This run uses the ASAP7 PDK with modified .lib files. The gates' delay, capacitance and power values were changed, so the results differ from those of the original ASAP7. The other PDK files (.lef, .gds, wire RC) are unchanged.

File: src/rtl/ldl_fifo_rd_stream_v1_pkg.sv
// -----------------------------------------------------------------------------
// ldl_pkg
// Shared constants and helpers for the FIFO read-stream adapter.
//   RL_MIN / RL_MAX : legal range of the FIFO read latency parameter
//   clog2_p1(n)     : bits needed to hold the values 0..n
// -----------------------------------------------------------------------------
package ldl_pkg;

    localparam int unsigned RL_MIN = 1;
    localparam int unsigned RL_MAX = 3;

    // Smallest r with 2**r >= n+1, so a counter of r bits can reach n.
    function automatic int unsigned clog2_p1(input int unsigned n);
        int unsigned r;
        r = 0;
        for (int unsigned i = 0; i < 32; i++) begin
            if ((64'(1) << i) < (64'(n) + 64'(1))) begin
                r = i + 1;
            end
        end
        return r;
    endfunction

endpackage

File: src/rtl/ldl_fifo_rd_stream_v1_skid_ring.sv
// -----------------------------------------------------------------------------
// ldl_skid_ring_v1
// Small ring buffer that absorbs words returning from the FIFO while the
// stream consumer stalls. Storage is not reset; pointers and occupancy are.
//   clk, rst   : clock, asynchronous active-high reset
//   i_push     : write i_din at the write pointer
//   i_din      : word to store
//   i_pop      : retire the word at the read pointer
//   o_full_c   : occupancy equals DEPTH (combinational from state)
//   o_empty_c  : occupancy is zero (combinational from state)
//   o_occ      : number of words held
//   o_dout_c   : word at the read pointer (combinational from state)
// -----------------------------------------------------------------------------
module ldl_skid_ring_v1
    import ldl_pkg::*;
#(
    parameter  int unsigned DW    = 8,
    parameter  int unsigned DEPTH = 2,
    localparam int unsigned OW    = clog2_p1(DEPTH),
    localparam int unsigned PW    = (DEPTH > 1) ? $clog2(DEPTH) : 1
) (
    input  logic          clk,
    input  logic          rst,
    input  logic          i_push,
    input  logic [DW-1:0] i_din,
    input  logic          i_pop,
    output logic          o_full_c,
    output logic          o_empty_c,
    output logic [OW-1:0] o_occ,
    output logic [DW-1:0] o_dout_c
);

    logic [DW-1:0] r_mem [DEPTH];
    logic [PW-1:0] r_wptr;
    logic [PW-1:0] r_rptr;
    logic [OW-1:0] r_occ;
    logic [PW-1:0] w_wptr_nxt;
    logic [PW-1:0] w_rptr_nxt;

    // Explicit wrap so non-power-of-two depths roll over at DEPTH-1.
    always_comb begin
        w_wptr_nxt = (r_wptr == PW'(DEPTH - 1)) ? '0 : r_wptr + PW'(1);
        w_rptr_nxt = (r_rptr == PW'(DEPTH - 1)) ? '0 : r_rptr + PW'(1);
    end

    // Storage: data registers carry no reset.
    always_ff @(posedge clk) begin
        if (i_push) begin
            r_mem[r_wptr] <= i_din;
        end
    end

    // Pointers and occupancy.
    always_ff @(posedge clk or posedge rst) begin
        if (rst) begin
            r_wptr <= '0;
            r_rptr <= '0;
            r_occ  <= '0;
        end else begin
            if (i_push) begin
                r_wptr <= w_wptr_nxt;
            end
            if (i_pop) begin
                r_rptr <= w_rptr_nxt;
            end
            case ({i_push, i_pop})
                2'b10:   r_occ <= r_occ + OW'(1);
                2'b01:   r_occ <= r_occ - OW'(1);
                default: r_occ <= r_occ;
            endcase
        end
    end

    assign o_occ     = r_occ;
    assign o_full_c  = (r_occ == OW'(DEPTH));
    assign o_empty_c = (r_occ == '0);
    assign o_dout_c  = r_mem[r_rptr];

    a_occ_bound: assert property (@(posedge clk) disable iff (rst)
        r_occ <= OW'(DEPTH));

endmodule

File: src/rtl/ldl_fifo_rd_stream_v1.sv
// -----------------------------------------------------------------------------
// ldl_fifo_rd_stream_v1
// Converts the read side of a FIFO with fixed read latency RL into a
// valid/ready stream. Reads are issued only while the skid buffer can take
// every word already in flight, so nothing is dropped under backpressure and
// full throughput is reached with o_ready held high.
//   clk, rst    : read-side clock, asynchronous active-high reset
//   fifo_empty  : FIFO empty flag, honoured only when issuing a read
//   fifo_re     : FIFO read enable (combinational)
//   fifo_dout   : FIFO read data, valid RL edges after a sampled fifo_re
//   o_valid     : stream word available
//   o_ready     : stream consumer accepts
//   o_data      : stream word
//   occ         : words currently held in the skid buffer
// -----------------------------------------------------------------------------
module ldl_fifo_rd_stream_v1
    import ldl_pkg::*;
#(
    parameter  int unsigned DW = 8,
    parameter  int unsigned RL = 1,
    localparam int unsigned BD = RL + 1,
    localparam int unsigned CW = clog2_p1(BD)
) (
    input  logic          clk,
    input  logic          rst,
    input  logic          fifo_empty,
    output logic          fifo_re,
    input  logic [DW-1:0] fifo_dout,
    output logic          o_valid,
    input  logic          o_ready,
    output logic [DW-1:0] o_data,
    output logic [CW-1:0] occ
);

    // Credit arithmetic needs one bit beyond occ so occ+inflight cannot wrap.
    localparam int unsigned SW = CW + 1;

    if ((RL < RL_MIN) || (RL > RL_MAX)) begin : g_rl_range
        $error("ldl_fifo_rd_stream_v1: RL out of range 1..3");
    end

    logic [RL-1:0] r_inflight;
    logic          w_capture;
    logic          w_pop;
    logic          w_full;
    logic          w_empty;
    logic [SW-1:0] w_inflight_cnt;
    logic [SW-1:0] w_credit;

    // In-flight read tracker: bit i set means a read issued i+1 edges ago.
    always_ff @(posedge clk or posedge rst) begin
        if (rst) begin
            r_inflight <= '0;
        end else begin
            r_inflight[0] <= fifo_re;
            for (int i = 1; i < RL; i++) begin
                r_inflight[i] <= r_inflight[i-1];
            end
        end
    end

    assign w_capture = r_inflight[RL-1];
    assign w_pop     = o_valid & o_ready;

    // Credit: slots already claimed once this cycle's pop retires.
    always_comb begin
        w_inflight_cnt = '0;
        for (int i = 0; i < RL; i++) begin
            w_inflight_cnt = w_inflight_cnt + SW'(r_inflight[i]);
        end
        w_credit = SW'(occ) + w_inflight_cnt - SW'(w_pop);
    end

    assign fifo_re = ~rst & ~fifo_empty & (w_credit < SW'(BD));

    ldl_skid_ring_v1 #(
        .DW    (DW),
        .DEPTH (BD)
    ) u_ring (
        .clk       (clk),
        .rst       (rst),
        .i_push    (w_capture),
        .i_din     (fifo_dout),
        .i_pop     (w_pop),
        .o_full_c  (w_full),
        .o_empty_c (w_empty),
        .o_occ     (occ),
        .o_dout_c  (o_data)
    );

    assign o_valid = ~w_empty;

    a_no_overflow: assert property (@(posedge clk) disable iff (rst)
        !(w_capture && w_full && !w_pop));

endmodule

File: config.mk
export PLATFORM = asap7
export DESIGN_NAME = ldl_fifo_rd_stream_v1
export DESIGN_NICKNAME = d
export VERILOG_FILES = /design/src/rtl/ldl_fifo_rd_stream_v1_pkg.sv /design/src/rtl/ldl_fifo_rd_stream_v1_skid_ring.sv /design/src/rtl/ldl_fifo_rd_stream_v1.sv
export SDC_FILE = /design/constraint.sdc
export NUM_CORES = 1
export LEC_CHECK = 0
export ABC_AREA = 1
export BUFFER_PORTS_ARGS = -buffer_cell BUFx4_ASAP7_75t_R
export CAP_MARGIN = 20
export CORE_MARGIN = 1
export CORE_UTILIZATION = 40
export CORNER = TC
export CTS_CLUSTER_DIAMETER = 20
export CTS_CLUSTER_SIZE = 12
export DETAILED_ROUTE_END_ITERATION = 12
export PLACE_DENSITY = 0.76
export SYNTH_ARGS = -nofsm -noshare
export SYNTH_HDL_FRONTEND = slang
export SYNTH_SLANG_ARGS = --single-unit
export TC_NLDM_LIB_FILES = /design/modified/asap7sc7p5t_AO_RVT_TT_nldm_211120.lib /design/modified/asap7sc7p5t_INVBUF_RVT_TT_nldm_220122.lib /design/modified/asap7sc7p5t_OA_RVT_TT_nldm_211120.lib /design/modified/asap7sc7p5t_SIMPLE_RVT_TT_nldm_211120.lib /design/modified/asap7sc7p5t_SEQ_RVT_TT_nldm_220123.lib
File: constraint.sdc
# times in ps, capacitances in fF
create_clock -name clk -period 160 [get_ports clk]
set_input_delay 16 -clock clk [delete_from_list [all_inputs] [get_ports clk]]
set_output_delay 16 -clock clk [all_outputs]
set_load 3 [all_outputs]
File: asap7_excerpts/config.mk
# From asap7/config.mk (excerpt)
# The design's config.mk overrides what is set with ?=.
export DONT_USE_CELLS          = *x1p*_ASAP7* *xp*_ASAP7*
export DONT_USE_CELLS          += SDF* ICG*
export IO_PLACER_H             ?= M4
export IO_PLACER_V             ?= M5
export MIN_ROUTING_LAYER       ?= M2
export MIN_CLK_ROUTING_LAYER   ?= M4
export MAX_ROUTING_LAYER       ?= M7
File: asap7_excerpts/tech.lef
# From asap7/lef/asap7_tech_1x_201209.lef (excerpt)
LAYER M2
  TYPE ROUTING ;
  DIRECTION HORIZONTAL ;
  WIDTH 0.018 ;
  PITCH 0.045 0.036 ;
END M2
LAYER M3
  TYPE ROUTING ;
  DIRECTION VERTICAL ;
  PITCH 0.036 ;
  WIDTH 0.018 ;
END M3
LAYER M4
  TYPE ROUTING ;
  DIRECTION HORIZONTAL ;
  PITCH 0.048 ;
  WIDTH 0.024 ;
END M4
LAYER M5
  TYPE ROUTING ;
  DIRECTION VERTICAL ;
  PITCH 0.048 ;
  WIDTH 0.024 ;
END M5
LAYER M6
  TYPE ROUTING ;
  DIRECTION HORIZONTAL ;
  PITCH 0.064 ;
  WIDTH 0.032 ;
END M6
LAYER M7
  TYPE ROUTING ;
  DIRECTION VERTICAL ;
  PITCH 0.064 ;
  WIDTH 0.032 ;
  TYPE ROUTING ;
  DIRECTION VERTICAL ;
END M7
# From asap7/lef/asap7sc7p5t_28_R_1x_220121a.lef (excerpt)
SITE asap7sc7p5t
  CLASS CORE ;
  SIZE 0.054 BY 0.270 ;
END asap7sc7p5t
File: asap7_excerpts/setRC.tcl
# From asap7/setRC.tcl (excerpt)
# kohm/um and fF/um, for estimates until the routed wires are extracted.
set_layer_rc -layer M2 -resistance 4.62311E-02 -capacitance 1.84542E-01
set_layer_rc -layer M3 -resistance 3.63251E-02 -capacitance 1.53955E-01
set_layer_rc -layer M4 -resistance 2.03083E-02 -capacitance 1.89434E-01
set_layer_rc -layer M5 -resistance 1.93005E-02 -capacitance 1.71593E-01
set_layer_rc -layer M6 -resistance 1.18619E-02 -capacitance 1.76146E-01
set_layer_rc -layer M7 -resistance 1.25311E-02 -capacitance 1.47030E-01
set_wire_rc -signal -resistance 3.23151E-02 -capacitance 1.73323E-01
set_wire_rc -clock -resistance 5.13971E-02 -capacitance 1.44549E-01
File: asap7_excerpts/modified/cells.lib
/* modified .lib (not the original values) */
/* Excerpt of the modified library that the flow read. Cells: for some kinds of gate, the type with
   the most total area after synthesis of run 1. Some cells of the worst setup path after synthesis
   of run 1 are included. Some of that path's arcs have their delay table, with only the index
   points near the path's slews and loads. Where several tables fit an arc's edges, the slowest sets
   its delay; tables that set no delay on this path are left out. Further tables are examples, with
   their first few index points only. All files have the units and conditions of the first.
   Everything else is left out. */
/* /design/modified/asap7sc7p5t_AO_RVT_TT_nldm_211120.lib (modified) */
library (asap7sc7p5t_AO_RVT_TT_nldm_211120) {
  delay_model : table_lookup;
  capacitive_load_unit (1,ff);
  leakage_power_unit : "1pW";
  time_unit : "1ps";
  voltage_unit : "1V";
  input_threshold_pct_fall : 50;
  input_threshold_pct_rise : 50;
  nom_voltage : 0.7;
  output_threshold_pct_fall : 50;
  output_threshold_pct_rise : 50;
  slew_lower_threshold_pct_fall : 10;
  slew_lower_threshold_pct_rise : 10;
  slew_upper_threshold_pct_fall : 90;
  slew_upper_threshold_pct_rise : 90;
  lu_table_template (delay_template_7x7_x1) {
    variable_1 : input_net_transition;
    variable_2 : total_output_net_capacitance;
  }
  cell (AOI21x1_ASAP7_75t_R) {
    area : 0.11664;
    leakage_power () {
      value : 289.467;
    }
    pin (Y) {
      direction : output;
      function : "(!A1 * !B) + (!A2 * !B)";
      timing () {
        related_pin : "A1";
        timing_sense : negative_unate;
        timing_type : combinational;
        cell_rise (delay_template_7x7_x1) {
          index_1 ("5, 10");
          index_2 ("0.36, 0.72, 1.44");
          values ( \
            "8.05951, 9.56674, 12.4629", \
            "9.28971, 10.7826, 13.6961" \
          );
        }
      }
    }
    pin (A1) {
      direction : input;
      capacitance : 1.3239;
      rise_capacitance : 1.30761;
      fall_capacitance : 1.3239;
    }
    pin (A2) {
      direction : input;
      capacitance : 1.14631;
      rise_capacitance : 1.14631;
      fall_capacitance : 1.14533;
    }
    pin (B) {
      direction : input;
      capacitance : 1.3499;
      rise_capacitance : 1.3499;
      fall_capacitance : 1.34756;
    }
  }
}
/* /design/modified/asap7sc7p5t_INVBUF_RVT_TT_nldm_220122.lib (modified) */
library (asap7sc7p5t_INVBUF_RVT_TT_nldm_211120) {
  lu_table_template (delay_template_7x7_x1) {
    variable_1 : input_net_transition;
    variable_2 : total_output_net_capacitance;
  }
  cell (BUFx6f_ASAP7_75t_R) {
    area : 0.1458;
    leakage_power () {
      value : 916.769;
    }
    pin (Y) {
      direction : output;
      function : "A";
      timing () {
        related_pin : "A";
        timing_sense : positive_unate;
        timing_type : combinational;
        cell_fall (delay_template_7x7_x1) {
          index_1 ("20, 40");
          index_2 ("5.76, 11.52");
          values ( \
            "22.7745, 26.4293", \
            "28.7142, 32.496" \
          );
        }
      }
    }
    pin (A) {
      direction : input;
      capacitance : 1.10664;
      rise_capacitance : 1.10555;
      fall_capacitance : 1.10664;
    }
  }
  cell (INVx1_ASAP7_75t_R) {
    area : 0.04374;
    leakage_power () {
      value : 114.084;
    }
    pin (Y) {
      direction : output;
      function : "!A";
    }
    pin (A) {
      direction : input;
      capacitance : 0.619928;
      rise_capacitance : 0.619928;
      fall_capacitance : 0.619647;
    }
  }
  cell (INVx4_ASAP7_75t_R) {
    area : 0.08748;
    pin (Y) {
      direction : output;
      function : "!A";
      timing () {
        related_pin : "A";
        timing_sense : negative_unate;
        timing_type : combinational;
        cell_rise (delay_template_7x7_x1) {
          index_1 ("40, 80");
          index_2 ("2.88, 5.76");
          values ( \
            "11.672, 15.7611", \
            "15.7037, 21.3079" \
          );
        }
      }
    }
    pin (A) {
      direction : input;
      capacitance : 2.33645;
      rise_capacitance : 2.3361;
      fall_capacitance : 2.33645;
    }
  }
}
/* /design/modified/asap7sc7p5t_OA_RVT_TT_nldm_211120.lib (modified) */
library (asap7sc7p5t_OA_RVT_TT_nldm_211120) {
  lu_table_template (delay_template_7x7_x1) {
    variable_1 : input_net_transition;
    variable_2 : total_output_net_capacitance;
  }
  power_lut_template (power_template_7x7_x1) {
    variable_1 : input_transition_time;
    variable_2 : total_output_net_capacitance;
  }
  cell (OA21x2_ASAP7_75t_R) {
    area : 0.10206;
    leakage_power () {
      value : 302.297;
    }
    pin (Y) {
      direction : output;
      function : "(A1 * B) + (A2 * B)";
      timing () {
        related_pin : "B";
        timing_sense : positive_unate;
        timing_type : combinational;
        when : "(A1 * !A2)";
        cell_rise (delay_template_7x7_x1) {
          index_1 ("10, 20");
          index_2 ("1.44, 2.88");
          values ( \
            "19.5021, 22.6267", \
            "21.4475, 24.5671" \
          );
        }
      }
      internal_power () {
        related_pin : "B";
        when : "(!A1 * A2)";
        rise_power (power_template_7x7_x1) {
          index_1 ("5, 10, 20");
          index_2 ("1.44, 2.88");
          values ( \
            "0.144171, 0.151138", \
            "0.141097, 0.147854", \
            "0.137624, 0.140752" \
          );
        }
      }
    }
    pin (A1) {
      direction : input;
      capacitance : 0.532497;
      rise_capacitance : 0.525259;
      fall_capacitance : 0.532497;
    }
    pin (A2) {
      direction : input;
      capacitance : 0.561495;
      rise_capacitance : 0.560567;
      fall_capacitance : 0.561495;
    }
    pin (B) {
      direction : input;
      capacitance : 0.549748;
      rise_capacitance : 0.549748;
      fall_capacitance : 0.542507;
    }
  }
}
/* /design/modified/asap7sc7p5t_SIMPLE_RVT_TT_nldm_211120.lib (modified) */
library (asap7sc7p5t_SIMPLE_RVT_TT_nldm_211120) {
  lu_table_template (delay_template_7x7_x1) {
    variable_1 : input_net_transition;
    variable_2 : total_output_net_capacitance;
  }
  power_lut_template (power_template_7x7_x1) {
    variable_1 : input_transition_time;
    variable_2 : total_output_net_capacitance;
  }
  cell (AND2x2_ASAP7_75t_R) {
    area : 0.08748;
    leakage_power () {
      value : 260.628;
    }
    pin (Y) {
      direction : output;
      function : "(A * B)";
      timing () {
        related_pin : "A";
        timing_sense : positive_unate;
        timing_type : combinational;
        cell_rise (delay_template_7x7_x1) {
          index_1 ("5, 10");
          index_2 ("1.44, 2.88");
          values ( \
            "21.78, 25.7962", \
            "23.1376, 27.1417" \
          );
        }
      }
    }
    pin (A) {
      direction : input;
      capacitance : 0.575158;
      rise_capacitance : 0.575158;
      fall_capacitance : 0.559423;
    }
    pin (B) {
      direction : input;
      capacitance : 0.626323;
      rise_capacitance : 0.62597;
      fall_capacitance : 0.626323;
    }
  }
  cell (NAND2x1_ASAP7_75t_R) {
    area : 0.08748;
    leakage_power () {
      value : 168.786;
    }
    pin (Y) {
      direction : output;
      function : "(!A) + (!B)";
      timing () {
        related_pin : "B";
        timing_sense : negative_unate;
        timing_type : combinational;
        cell_rise (delay_template_7x7_x1) {
          index_1 ("5, 10, 20, 40");
          index_2 ("0.72, 1.44");
          values ( \
            "9.76604, 13.3198", \
            "11.7879, 15.2756", \
            "15.4377, 19.4647", \
            "20.62, 26.1143" \
          );
        }
      }
      internal_power () {
        related_pin : "B";
        rise_power (power_template_7x7_x1) {
          index_1 ("5, 10");
          index_2 ("0.72, 1.44, 2.88");
          values ( \
            "0.112459, 0.116933, 0.120556", \
            "0.108035, 0.11154, 0.115594" \
          );
        }
      }
    }
    pin (A) {
      direction : input;
      capacitance : 1.0793;
      rise_capacitance : 1.0793;
      fall_capacitance : 1.03983;
    }
    pin (B) {
      direction : input;
      capacitance : 1.07946;
      rise_capacitance : 1.07784;
      fall_capacitance : 1.07946;
    }
  }
  cell (NAND2x2_ASAP7_75t_R) {
    area : 0.1458;
    pin (Y) {
      direction : output;
      function : "(!A) + (!B)";
      timing () {
        related_pin : "B";
        timing_sense : negative_unate;
        timing_type : combinational;
        cell_fall (delay_template_7x7_x1) {
          index_1 ("10, 20");
          index_2 ("2.88, 5.76, 11.52");
          values ( \
            "12.1443, 17.0312, 26.6341", \
            "15.3985, 20.7422, 30.2535" \
          );
        }
      }
    }
    pin (A) {
      direction : input;
      capacitance : 2.09503;
      rise_capacitance : 2.09503;
      fall_capacitance : 2.01382;
    }
    pin (B) {
      direction : input;
      capacitance : 2.22308;
      rise_capacitance : 2.22157;
      fall_capacitance : 2.22308;
    }
  }
  cell (OR2x2_ASAP7_75t_R) {
    area : 0.08748;
    leakage_power () {
      value : 285.353;
    }
    pin (Y) {
      direction : output;
      function : "(A) + (B)";
      timing () {
        related_pin : "A";
        timing_sense : positive_unate;
        timing_type : combinational;
        cell_rise (delay_template_7x7_x1) {
          index_1 ("5, 10");
          index_2 ("1.44, 2.88, 5.76");
          values ( \
            "12.7093, 15.0267, 19.1723", \
            "13.9211, 16.2495, 20.397" \
          );
        }
      }
    }
    pin (A) {
      direction : input;
      capacitance : 0.648598;
      rise_capacitance : 0.634186;
      fall_capacitance : 0.648598;
    }
    pin (B) {
      direction : input;
      capacitance : 0.666578;
      rise_capacitance : 0.666578;
      fall_capacitance : 0.665036;
    }
  }
  cell (TIEHIx1_ASAP7_75t_R) {
    area : 0.04374;
    leakage_power () {
      value : 1.2451;
    }
    pin (H) {
      direction : output;
      function : "1";
    }
  }
  cell (XOR2x2_ASAP7_75t_R) {
    area : 0.16038;
    leakage_power () {
      value : 552.771;
    }
    pin (Y) {
      direction : output;
      function : "(A * !B) + (!A * B)";
      timing () {
        related_pin : "A";
        timing_sense : positive_unate;
        timing_type : combinational;
        when : "!B";
        cell_rise (delay_template_7x7_x1) {
          index_1 ("5, 10");
          index_2 ("1.44, 2.88, 5.76");
          values ( \
            "19.9337, 23.3144, 29.1083", \
            "20.9776, 24.3559, 30.1497" \
          );
        }
      }
    }
    pin (A) {
      direction : input;
      capacitance : 1.04055;
      rise_capacitance : 0.948236;
      fall_capacitance : 1.04055;
    }
    pin (B) {
      direction : input;
      capacitance : 1.0984;
      rise_capacitance : 1.0984;
      fall_capacitance : 1.0897;
    }
  }
}
/* /design/modified/asap7sc7p5t_SEQ_RVT_TT_nldm_220123.lib (modified) */
library (asap7sc7p5t_SEQ_RVT_TT_nldm_220123) {
  lu_table_template (delay_template_7x7) {
    variable_1 : input_net_transition;
    variable_2 : total_output_net_capacitance;
  }
  power_lut_template (passive_power_template_7x1) {
    variable_1 : input_transition_time;
  }
  cell (DFFASRHQNx1_ASAP7_75t_R) {
    area : 0.37908;
    pin (QN) {
      direction : output;
      function : "IQN";
      timing () {
        related_pin : "CLK";
        timing_sense : non_unate;
        timing_type : rising_edge;
        cell_fall (delay_template_7x7) {
          index_1 ("5, 10");
          index_2 ("1.44, 2.88, 5.76");
          values ( \
            "44.1811, 51.0842, 61.2904", \
            "45.492, 52.3985, 62.6046" \
          );
        }
      }
    }
    pin (CLK) {
      direction : input;
      capacitance : 0.430496;
      rise_capacitance : 0.430496;
      fall_capacitance : 0.428819;
    }
    pin (D) {
      direction : input;
      capacitance : 0.522361;
      rise_capacitance : 0.522361;
      fall_capacitance : 0.519642;
    }
    pin (RESETN) {
      direction : input;
      capacitance : 0.688005;
      rise_capacitance : 0.688005;
      fall_capacitance : 0.685711;
    }
    pin (SETN) {
      direction : input;
      capacitance : 1.00389;
      rise_capacitance : 1.00183;
      fall_capacitance : 1.00389;
    }
    ff (IQN,IQNN) {
      clear : "!SETN";
      clocked_on : "CLK";
      next_state : "!D";
      preset : "!RESETN";
    }
  }
  cell (DFFHQNx1_ASAP7_75t_R) {
    area : 0.2916;
    leakage_power () {
      value : 480.15;
    }
    pin (QN) {
      direction : output;
      function : "IQN";
    }
    pin (CLK) {
      direction : input;
      capacitance : 0.441504;
      rise_capacitance : 0.441254;
      fall_capacitance : 0.441504;
      internal_power () {
        when : "(!D * !QN)";
        fall_power (passive_power_template_7x1) {
          index_1 ("5, 10, 20");
          values ( \
            "0.45907, 0.456324, 0.451605" \
          );
        }
      }
    }
    pin (D) {
      direction : input;
      capacitance : 0.519704;
      rise_capacitance : 0.519704;
      fall_capacitance : 0.516807;
    }
    ff (IQN,IQNN) {
      clocked_on : "CLK";
      next_state : "!D";
    }
  }
}
Results with the modified .lib:
After elaboration in Yosys (flattened, before gate mapping). Memory sizes are Yosys's and may differ from the RTL's. Cells that the tools add are included.

Flip-flop bits (word level): 5. Latch bits: 0. Memory bits (writable): 16. Memory bits (read-only): 0. Input bits: 12. Output and inout bits: 12. Logic and storage cells: 27. Memories kept: 1.

Memory list: u_ring.r_mem (words 2, width 8, rd ports 1, clocked after memory_dff 0, wr ports 1, RTL line ldl_fifo_rd_stream_v1_skid_ring.sv:33) `logic [DW-1:0] r_mem [DEPTH];`.

Add/subtract/negate cells: 6. Multipliers: 0. Div/mod/pow operators: 0. Magnitude comparators: 1. Equal/unequal tests: 2. Shifts and indexed selects: 0. Multiplexer cells: 5. Bitwise logic cells: 6. Reduce and logical (&&, ||, !) cells: 2.

Operators by type and width (count): $mux 1 (4); $pmux 2 s2 (1); $add 2x1->3 (1); $and 1x1->1 (3); $lt 3x2->1 const B (1); $not 1->1 (3); $sub 3x1->3 (1); $add 1x1->1 const B (2); $add 2x1->2 const B (1); $eq 2x1->1 const B (1); $eq 2x2->1 const B (1); $logic_not 2->1 (1); $reduce_bool 2->1 (1); $sub 2x1->2 const B (1).

Depth between registers and ports, before layout. Gate-level depths: netlist of run 1.

Depth in word-level cells: 6. Depth in mapped cells: 6. Gate-level depth less buffers: 5.

Hierarchy. From an unflattened synthesis of run 1, not the netlist that was laid out.

Cells, all modules: 109. Area total of the unflattened synthesis: 15.119 um^2.

Modules (own cells, without submodules): ldl_skid_ring_v1 (instances 1, cells an instance 92, area an instance 13.559 um^2, seq. area each 6.182 um^2); ldl_fifo_rd_stream_v1 (instances 1, cells an instance 17, area an instance 1.560 um^2, seq. area each 0.379 um^2).

Worst setup path after synthesis of run 1. OpenSTA, ideal clock, no wires.

Kind: register to register. Start point: register r_inflight. End point: memory u_ring.r_mem[0][0]. Setup time: 11.4 ps. Arrival time: 154.9 ps. Data required time: 148.6 ps. Slack: -6.3 ps. Cell stages (with the launch flop): 6. Buffers on the path: 1. Clock period less this slack: 166.3 ps. Cells stage by stage: DFFASRHQNx1 INVx4 NAND2x2 BUFx6f NAND2x1 OA21x2.

Longest elaborated chain between the ends: 2.

RTL lines: start, declared (RTL line ldl_fifo_rd_stream_v1.sv:42) `logic [RL-1:0] r_inflight;`; start signal, assigned by index (RTL line ldl_fifo_rd_stream_v1.sv:57) `r_inflight[i] <= r_inflight[i-1];`; $mux 1 (RTL line ldl_fifo_rd_stream_v1_skid_ring.sv:48) `if (i_push) begin`; $mux 1 (implied by the code) (RTL line ldl_fifo_rd_stream_v1_skid_ring.sv:49) `r_mem[r_wptr] <= i_din;`; end, declared (RTL line ldl_fifo_rd_stream_v1_skid_ring.sv:33).

No other way between the ends.

Worst setup path in the final report of run 1.
Start point: register r_inflight. End point: output port fifo_re.

Longest elaborated chain between the ends: 4.

RTL lines: $add 2x1->3 (RTL line ldl_fifo_rd_stream_v1.sv:71) `w_credit = SW'(occ) + w_inflight_cnt - SW'(w_pop);`; $sub 3x1->3 (RTL line ldl_fifo_rd_stream_v1.sv:71); $lt 3x2->1 (RTL line ldl_fifo_rd_stream_v1.sv:74) `assign fifo_re = ~rst & ~fifo_empty & (w_credit < SW'(BD));`; $and 1x1->1 (RTL line ldl_fifo_rd_stream_v1.sv:74); end, declared (RTL line ldl_fifo_rd_stream_v1.sv:27) `output logic fifo_re,`.

No other way between the ends.

The excerpt's cells in the synthesized netlist of run 1.
Cells by type: DFFHQNx1 (count 16, area of all instances 4.666 um^2); DFFASRHQNx1 (count 5, area of all instances 1.895 um^2); NAND2x1 (count 19, area of all instances 1.662 um^2); OA21x2 (count 16, area of all instances 1.633 um^2); AOI21x1 (count 9, area of all instances 1.050 um^2); AND2x2 (count 9, area of all instances 0.787 um^2); XOR2x2 (count 3, area of all instances 0.481 um^2); BUFx6f (count 3, area of all instances 0.437 um^2); INVx1 (count 7, area of all instances 0.306 um^2); OR2x2 (count 2, area of all instances 0.175 um^2); NAND2x2 (count 1, area of all instances 0.146 um^2); INVx4 (count 1, area of all instances 0.087 um^2); TIEHIx1 (count 1, area of all instances 0.044 um^2); types not in the excerpt (7) (count 11, area of all instances 1.006 um^2); all cells (count 103, area of all instances 14.376 um^2).

Cell delays on the worst setup path before layout of run 1. OpenSTA, ideal clock, no wires.

Kind: register to register. Launch clock arrival: 0.0 ps.

Arcs: DFFASRHQNx1 (timing arc CLK->QN, edge in and out rise->fall, input slew 0.0 ps, load 5.44 fF, cell delay 58.8 ps); INVx4 (timing arc A->Y, edge in and out fall->rise, input slew 41.4 ps, load 5.08 fF, cell delay 15.0 ps); NAND2x2 (timing arc B->Y, edge in and out rise->fall, input slew 17.1 ps, load 7.58 fF, cell delay 22.7 ps); BUFx6f (timing arc A->Y, edge in and out fall->fall, input slew 34.6 ps, load 6.65 fF, cell delay 27.7 ps); NAND2x1 (timing arc B->Y, edge in and out fall->rise, input slew 12.6 ps, load 0.55 fF, cell delay 11.9 ps); OA21x2 (timing arc B->Y, edge in and out rise->rise, input slew 16.7 ps, load 0.52 fF, cell delay 18.8 ps).

Arrival time: 154.9 ps. Data required time: 148.6 ps. Slack: -6.3 ps.

Results with the modified .lib:
==> metrics.md, run 1 <==
| Metric | Value |
|---|---|
| Clock skew | `approximately 4.1 ps` |
| Final wirelength | `approximately 300 microns` |
| Fin util | `69.0%` |
| CTS tree | `done` |
| Largest net degree at the start of global routing | `17` |
| Clock Root Buffer | `BUFx2` |
| DRT iter0 DRCs | `17` |
| Relative slew slack | `84.5%` |
| Clk buf depth | `2` |
| Starting Density | `42.7%` |
| RePlAce Congestion | `roughly 0.48` |
| Gr usage total | `5.29%` |
| VDD IR-drop max | `between 10000 and 15000 uV` |
| Nets | `176` |
| Layout cell share with drive strength beyond 1 | `between 70 and 80%` |
| Buffers on Ports | `23` |
| Fmax | `4800 MHz` |
| Most frequent cells in the layout | `18 x NAND2x2, 17 x BUFx6f, 16 x OA21x2, 16 x BUFx3, 16 x DFFHQNx1` |
| Yosys Warn Count | `1` |
| Pins Over Slew Limit | `0` |
| Worst path required time | `144 ps` |
| 1st-pass router iterations | `3` |
| Commonest non-fill, non-tap cell in the layout | `NAND2x2` |
| Finished Cell Area | `23.2 sq um` |
| DP Area | `18.2 sq um` |
| Crit path DAT | `192 ps` |
| Worst hold slack | `approximately 12 ps` |
| Clock transition at path regs | `roughly 35 ps` |
| Row cnt | `21` |
| I/O pin count | `24` |
| Clk sink count | `21` |
| Minimum clock period | `approximately 210 ps` |
| Post-Syn Area per Cell | `~0.14 sq um` |
| # diodes | `0` |
| Pre-CTS setup slack | `-7.85 ps` |
| Worst Setup End Kind | `primary output` |
| Power Density | `around 43000 nW/um^2` |
| MaxCap Viol Count | `0` |
| First-pass GRT wire length | `about 450 microns` |
| Netlist cell types | `20` |
| Failing checks | `negative setup slack` |
| H-Tree Depth | `1` |
| Syn-to-layout area delta | `61.6%` |
| LEAKAGE | `45.2 nW` |
| Post-Synthesis Cells | `103` |
| Post-DP HPWL | `174 microns` |
| #FFs+latches synth | `21` |
| Die H | `between 7 and 8 microns` |
| Crit path max fanout | `4` |
| Grt ovf | `0` |
| Final period util | `130%` |
| Post-route ant nets | `0` |
| Setup violators final | `32` |
| Register area share after synthesis | `45.6%` |
| Worst hold path class | `in2reg` |
| DRC viols | `0` |
| Die width | `7.99 microns` |
| CORE AREA | `33.7 sq um` |
| Final Hold Fails | `0` |
| Final worst slack | `-48.4 ps` |
| Status | `finished, violations left` |
| Vias in the first global route | `roughly 1100` |
| RSZ-0062 raised after global routing | `true` |
| Number of vias per cell | `around 5.3` |
| WS Path Type | `reg2out` |
| DIE AREA | `~64 sq um` |
| Slew at the pin closest to its max-slew limit | `between 40 and 50 ps` |
| Latest clock arrival within the worst-skew pair | `between 40 and 50 ps` |
| Vias post-DR | `1080` |
| Total CTS buffers | `3` |
| WL/cell | `roughly 1.4 microns` |
| Synth Cell Area | `about 14 sq um` |
| Crit start category | `flop` |
-- cells by family after synthesis --
group | after synthesis | share of synthesized area (%)
compound gates | 29 | 21.7
buf+inv | 15 | 7.71
flops | 21 | 45.6
other cells | 1 | 0.304
simple gates | 34 | 21.3
xor+xnor | 3 | 3.35
-- flip-flops by register name (all words and copies together), names as in the netlist --
signal and flops:
u_ring.r_mem 16, r_inflight 1, u_ring.r_wptr 1, u_ring.o_occ 2
u_ring.r_rptr 1
-- path summary, 6_finish.rpt --
kind / start / end / slack (ps) / cells past startpoint
worst min register to register: u_ring.r_mem[1][3] / u_ring.r_mem[1][3] / 57 / 2
max in group asynchronous: rst / r_inflight / 131 / 4
min in group asynchronous: rst / u_ring.r_wptr / 14 / 4
worst max-delay path: r_inflight / fifo_re / -48 / 4
worst min-delay path: fifo_dout[6] / u_ring.r_mem[0][6] / 12 / 3
worst max register to register: r_inflight / r_inflight / -25 / 7
-- worst max-delay path, cell delays in order, from the launching register on --
cell and delay [ps]:
DFFASRHQNx1 64, OR3x1 29, NAND2x1 17, AOI21x1 16
BUFx6f 21
-- metrics by stage --
stage | std cells | TNS (ps) | total power, mW
detailed placement | 173 | -102 | 0.735
global route | 205 | -744 | 1.04
CTS | 197 | -407 | 0.930
global placement | 173 | -77.1 | 0.730
floorplan | 107 | -13.8 | 0.626
finish | 205 | -588 | 1.00
-- synthesized netlist by cell type --
cell type / number / area, sq um
XOR2x2: 3 / 0.481
TIEHIx1: 1 / 0.0437
AOI21x1: 9 / 1.05
NAND2x1: 19 / 1.66
INVx2: 2 / 0.117
OA21x2: 16 / 1.63
OR3x1: 2 / 0.175
INVx4: 1 / 0.0875
NAND2x2: 1 / 0.146
BUFx2: 1 / 0.0729
OAI21x1: 3 / 0.350
AND2x2: 9 / 0.787
BUFx6f: 3 / 0.437
OR4x2: 1 / 0.117
OR2x2: 2 / 0.175
INVx1: 7 / 0.306
DFFASRHQNx1: 5 / 1.90
BUFx3: 1 / 0.0875
DFFHQNx1: 16 / 4.67
AO21x1: 1 / 0.0875
-- area by class of cell --
class	instances	area (sq um)
timing repair buffer	56	6.07
tie	5	0.219
tap	42	1.22
sequential	21	6.56
multi-input combinational	67	8.30
fill	149	10.5
inverter	10	0.583
clock buffer	3	0.219
clock inverter	1	0.0583
-- repair_timing --
| action | in CTS | in global routing |
|---|---|---|
| hold endpoints to repair | 21 | 0 |
| resized for setup | 40 | 22 |
| pin swaps | 7 | 5 |
| setup buffers | 9 | 8 |
| endpoints found under the setup margin | 20 | 31 |
| hold buffers | 10 | 0 |
| gates cloned | 1 | 2 |
-- power breakdown --
part           internal [mW]  switching, mW  total (mW)
clock network         0.0165         0.0466      0.0631
logic                  0.331          0.276       0.606
registers              0.229          0.103       0.333
total                  0.576          0.426        1.00
-- per-layer routing --
metal / up-vias / GRT usage (%) / wire length (microns)
M1: 441 / - / -
M5: 0 / 2.17 / 15
M7: - / 0 / 0
M2: 567 / 11.6 / 112
M6: 0 / 0 / 0
M4: 16 / 1.76 / 22
M3: 56 / 10.4 / 146
(Power assumes the default switching activity.)
==> inputs of run 2 (changes only) <==
--- a/config.mk
+++ b/config.mk
@@ -14,6 +14,7 @@
 export CTS_CLUSTER_DIAMETER = 20
 export CTS_CLUSTER_SIZE = 12
 export DETAILED_ROUTE_END_ITERATION = 12
+export MAX_ROUTING_LAYER = M5
 export PLACE_DENSITY = 0.76
 export SYNTH_ARGS = -nofsm -noshare
 export SYNTH_HDL_FRONTEND = slang
Results with the modified .lib:
==> metrics.md, run 2 (synthesis gave the netlist of run 1 again) <==
| Metric | Value |
|---|---|
| Status | `finished, violations left` |
| Failing checks | `negative setup slack` |
| Critical-path cell list | `INVx4 -> BUFx6f -> OR3x1 -> AOI21x1 -> BUFx6f` |
| Clock skew | `between 4 and 5 ps` |
| Reg2reg start | `r_inflight` |
| DP Area | `roughly 18 sq um` |
| Slew at the pin closest to its max-slew limit | `~70 ps` |
| Minimum clock period | `between 200 and 250 ps` |
| Fmax | `4910 MHz` |
| CTS tree | `done` |
| Post-route ant nets | `0` |
| Nets | `~170` |
| Finished Cell Area | `21.4 sq um` |
| Worst Hold Path EP | `u_ring.r_mem[1][2]` |
| Min-delay src | `fifo_dout[2]` |
| Layout cell share with drive strength beyond 1 | `a little under two thirds` |
| H-Tree Depth | `1` |
| P_sw | `roughly 370 uW` |
| R2R cell count | `6` |
| Crit path max fanout | `4` |
| Syn-to-layout area delta | `48.6%` |
| Clk buf depth | `2` |
| Fin Setup TNS | `-602 ps` |
| Clock Root Buffer | `BUFx2` |
| Top delay family on crit path | `flip-flops` |
| Crit path DAT | `approximately 190 ps` |
| MaxCap Viol Count | `0` |
| Commonest non-fill, non-tap cell in the layout | `BUFx4` |
| Relative slew slack | `around 78%` |
| 1st-pass router iterations | `2` |
| Comb power frac | `57.0%` |
| VDD IR-drop max | `about 11000 uV` |
| WP buf/inv | `3` |
| DRC viols | `0` |
| # diodes | `0` |
| R2R Setup Slk | `-21 ps` |
| CP peak stage delay | `around 61 ps` |
| Die H | `around 8.0 microns` |
| I/O pin count | `24` |
| Starting Density | `around 43%` |
| Flop pwr share | `between 30 and 40%` |
| Final wirelength | `273 microns` |
| Final Hold Fails | `0` |
| RePlAce Congestion | `roughly 0.53` |
| Clk sink count | `21` |
| Switch share | `between 40 and 50%` |
| RR Endpoint | `u_ring.r_mem[0][0]` |
| Total CTS buffers | `3` |
| Worst path required time | `144 ps` |
| Vias post-DR | `1069` |
| Top reg by flops | `u_ring.r_mem` |
| Buffers on Ports | `23` |
| CP dominant cell by count | `BUFx6f` |
| Worst hold path class | `in2reg` |
| Post-DP HPWL | `roughly 180 microns` |
| Largest register FFs | `16` |
| Worst Setup End Kind | `primary output` |
| Crit start category | `flop` |
| Final period util | `127%` |
| Grt ovf | `0` |
| Internal power | `504 uW` |
| DRT iter0 DRCs | `10` |
| Row cnt | `21` |
| Die width | `~8.0 microns` |
| Number of vias per cell | `approximately 5.3` |
| Critical-path top delay cell | `DFFASRHQNx1` |
| Final worst slack | `-43.6 ps` |
| Setup violators final | `29` |
| Latest clock arrival within the worst-skew pair | `45 ps` |
| WS Path Type | `reg2out` |
| Hold depth | `3` |
| WL/cell | `about 1.3 microns` |
| Fin util | `a little under two thirds` |
| Gr usage total | `between 6 and 7%` |
| Power share of the clock group | `~7.0%` |
| CORE AREA | `roughly 34 sq um` |
| Largest net degree at the start of global routing | `17` |
| DIE AREA | `63.9 sq um` |
| Vias in the first global route | `1041` |
| Clock transition at path regs | `approximately 35 ps` |
| First-pass GRT wire length | `between 400 and 500 microns` |
| Pins Over Slew Limit | `0` |
| Most frequent cells in the layout | `19 x BUFx4, 17 x BUFx3, 16 x OA21x2, 16 x DFFHQNx1, 13 x BUFx2` |
| Power Density | `41100 nW/um^2` |
| LEAKAGE | `38.7 nW` |
| RSZ-0062 raised after global routing | `true` |
-- run 2: cell count changes in the layout (fill, tap and decap cells not counted) --
cell and change:
NAND2x2 -9, INVx4 -1, BUFx4f +1, BUFx6f -11
BUFx4 +8, NAND2x1 +10, AND2x2 +8, BUFx2 -1
AND2x4 -8, INVx1 +1, BUFx3 +1, BUFx12f -1
-- run 2: tightest hold or removal path: stages --
cell	delay, ps
BUFx2	14
BUFx4	24
OA21x2	19
-- run 2: power groups by stage --
stage | logic, mW | clock network, mW | registers (mW)
final | 0.500 | 0.0616 | 0.316
after global routing | 0.519 | 0.0665 | 0.320
after CTS | 0.476 | 0.0623 | 0.305
after detailed placement | 0.414 | 0 | 0.321
after global placement | 0.410 | 0 | 0.320
after floorplan | 0.329 | 0 | 0.297
-- run 2: metrics by stage --
stage | total power [mW] | setup WS, ps | hold WS, ps | std cells
floorplan | 0.626 | -6.28 | 8.14 | 107
detailed placement | 0.735 | -7.37 | 35.4 | 173
global placement | 0.730 | -7.32 | 34.5 | 173
global route | 0.906 | -50.4 | 9.91 | 203
finish | 0.877 | -43.6 | 12.6 | 203
CTS | 0.844 | -42.4 | 12.6 | 197
-- run 2: area by class of cell --
cell class / count / area [sq um]
Fill cell: 169 / 12.3
Multi-Input combinational cell: 68 / 7.39
Sequential cell: 21 / 6.56
Timing Repair Buffer: 53 / 5.15
Tap cell: 42 / 1.22
Inverter: 10 / 0.539
Clock buffer: 3 / 0.219
Tie cell: 5 / 0.219
Clock inverter: 1 / 0.0583
-- run 2: worst max path at each step --
stage,start,to,slack (ps),cells after the start
2_1_floorplan,r_inflight,u_ring.r_mem[0][0],-6,5
3_3_place_gp,u_ring.r_rptr,o_data[2],-7,3
3_5_place_dp,u_ring.r_rptr,o_data[2],-7,3
4_1_cts,r_inflight,fifo_re,-42,4
5_1_grt,r_inflight,fifo_re,-50,5
6_report,r_inflight,fifo_re,-44,5
-- run 2: routing by layer --
metal,up-vias,track usage [%],wire length (microns)
M7,-,-,0
M6,0,-,0
M5,0,1.51,11
M4,16,2.33,17
M3,49,10.3,137
M2,566,10.3,106
M1,438,-,-
-- run 2: repair_timing --
item,in CTS,in global routing
cloned,1,1
endpoints found under the setup margin,20,30
endpoints found under the hold margin,21,0
hold buffers,10,0
setup buffers,9,5
pin swaps,5,2
gates resized for setup,9,11
==> inputs of run 3 (changes only) <==
--- a/config.mk
+++ b/config.mk
@@ -8,6 +8,7 @@
 export ABC_AREA = 1
 export BUFFER_PORTS_ARGS = -buffer_cell BUFx4_ASAP7_75t_R
 export CAP_MARGIN = 20
+export CORE_ASPECT_RATIO = 0.75
 export CORE_MARGIN = 1
 export CORE_UTILIZATION = 40
 export CORNER = TC
Results with the modified .lib:
==> metrics.md, run 3 (synthesis gave the netlist of run 1 again) <==
| Metric | Value |
|---|---|
| DIE AREA | `64.2 sq um` |
| Worst Setup End Kind | `primary output` |
| P_sw | `between 300 and 400 uW` |
| Final Hold Fails | `0` |
| Crit start category | `flop` |
| Fin Setup TNS | `-436 ps` |
| Critical-path top delay cell | `DFFASRHQNx1` |
| Fin util | `65.6%` |
| Clock transition at path regs | `approximately 31 ps` |
| Pins Over Slew Limit | `0` |
| Slew at the pin closest to its max-slew limit | `about 71 ps` |
| Gr usage total | `roughly 7.5%` |
| Fmax | `between 5000 and 6000 MHz` |
| Vias post-DR | `~1100` |
| RePlAce Congestion | `between 0.5 and 0.6` |
| Comb power frac | `roughly three fifths` |
| WL/cell | `about 1.4 microns` |
| CP peak stage delay | `between 50 and 60 ps` |
| Die width | `8.92 microns` |
| Top reg by flops | `u_ring.r_mem` |
| Worst hold slack | `between 10 and 15 ps` |
| Crit path DAT | `183 ps` |
| Power Density | `about 44000 nW/um^2` |
| DRC viols | `0` |
| MaxCap Viol Count | `0` |
| Critical-path cell list | `OR3x1 -> NAND2x1 -> AOI21x1 -> BUFx6f` |
| Total CTS buffers | `3` |
| CTS tree | `done` |
| Setup violators final | `26` |
| Relative slew slack | `between 70 and 80%` |
| Largest net degree at the start of global routing | `17` |
| M3 WL | `~130 microns` |
| LEAKAGE | `between 40 and 50 nW` |
| Worst hold path class | `in2reg` |
| 1st-pass router iterations | `2` |
| DP Area | `roughly 18 sq um` |
| Failing checks | `negative setup slack` |
| Reg2reg start | `u_ring.o_occ[0]` |
| Final wirelength | `approximately 280 microns` |
| Nets | `approximately 170` |
| H-Tree Depth | `1` |
| Syn-to-layout area delta | `52.1%` |
| Minimum clock period | `~200 ps` |
| Vias in the first global route | `1097` |
| Clock skew | `3.49 ps` |
| Most frequent cells in the layout | `17 x BUFx6f, 16 x OA21x2, 16 x DFFHQNx1` |
| Post-DP HPWL | `approximately 180 microns` |
| Flop pwr share | `between 30 and 40%` |
| Commonest non-fill, non-tap cell in the layout | `BUFx6f` |
| Clk buf depth | `2` |
| Finished Cell Area | `roughly 22 sq um` |
| Clock Root Buffer | `BUFx2` |
| Crit path from | `u_ring.o_occ[0]` |
| Dpl cells | `approximately 170` |
| Largest register FFs | `16` |
| Starting Density | `43.1%` |
| Final period util | `124%` |
| Grt ovf | `0` |
| Non-Filler Instances | `approximately 200` |
| Number of vias per cell | `5.45` |
| WS Path Type | `reg2out` |
| DRT iter0 DRCs | `8` |
| Status | `finished, violations left` |
| Final worst slack | `-38.6 ps` |
| Row cnt | `18` |
| WP buf/inv | `1` |
| Post-route ant nets | `0` |
| RSZ-0062 raised after global routing | `true` |
| First-pass GRT wire length | `469 microns` |
| Crit path max fanout | `4` |
| Buffers on Ports | `23` |
| Design Power | `approximately 960 uW` |
| Power share of the clock group | `under 10%` |
| CORE AREA | `around 33 sq um` |
| Pre-CTS setup slack | `-7.38 ps` |
| Layout cell share with drive strength beyond 1 | `63.5%` |
| Latest clock arrival within the worst-skew pair | `between 40 and 50 ps` |
| Internal power | `roughly 560 uW` |
| DRT M2 WL | `114 microns` |
| Top delay family on crit path | `flip-flops` |
| Die H | `just over 7 microns` |
| DR WL M4 | `about 22 microns` |
| I/O pin count | `24` |
| Worst path required time | `roughly 140 ps` |
| Min-delay src | `o_ready` |
| Switch share | `about 41%` |
| # diodes | `0` |
| VDD IR-drop max | `between 10000 and 15000 uV` |
| DR top layer | `M5` |
| Clk sink count | `21` |
run 3: cell count changes in the layout (fill, tap and decap cells not counted), moves of 2 or more:
cell / change
AND2x2: -6
AND2x4: +6
BUFx2: +2
BUFx3: -5
BUFx4: -8
BUFx6f: +11
run 3: repair_timing:
action,4_1_cts,5_1_grt
setup buffers,10,5
pin swaps,4,8
endpoints found under the hold margin,22,0
resized for setup,31,14
cloned,1,1
endpoints found under the setup margin,20,31
hold buffers,11,0
run 3: power groups by stage:
stage	Combinational (mW)	Clock (mW)	Sequential [mW]
5_1_grt	0.609	0.0697	0.321
4_1_cts	0.534	0.0644	0.307
3_5_place_dp	0.426	0	0.311
6_report	0.583	0.0627	0.315
2_1_floorplan	0.329	0	0.297
3_3_place_gp	0.421	0	0.310
run 3: worst register-to-register path: cells and delay by family (launching register included):
kind,cells,stage delay [ps]
buffers and inverters,2,43
AOI/OAI and AO/OA,1,9
and+or+nand+nor,1,22
DFF,1,58
xor gates and xnor gates,1,31
run 3: final cells by class:
class / count / area, sq um
timing repair buffer: 51 / 5.45
sequential: 21 / 6.56
clock buffer: 4 / 0.292
tap: 36 / 1.05
inverter: 10 / 0.554
tie: 5 / 0.219
fill: 151 / 11.5
multi-input combinational: 68 / 7.74
run 3: metal layers:
metal	vias to the layer above	global-route usage, %
M7	-	-
M3	53	11.4
M6	0	-
M1	434	-
M5	0	2.09
M4	16	2.47
M2	559	12.3
run 3: path summary, 6_finish.rpt:
kind	endpoint	slack, ps	cells after the start
setup / recovery	fifo_re	-39	4
hold / removal	u_ring.o_occ[1]	11	5
hold reg to reg	u_ring.r_mem[0][4]	54	2
setup reg to reg	u_ring.o_occ[0]	-12	5
min in group asynchronous	r_inflight	16	4
max in group asynchronous	u_ring.r_wptr	130	4
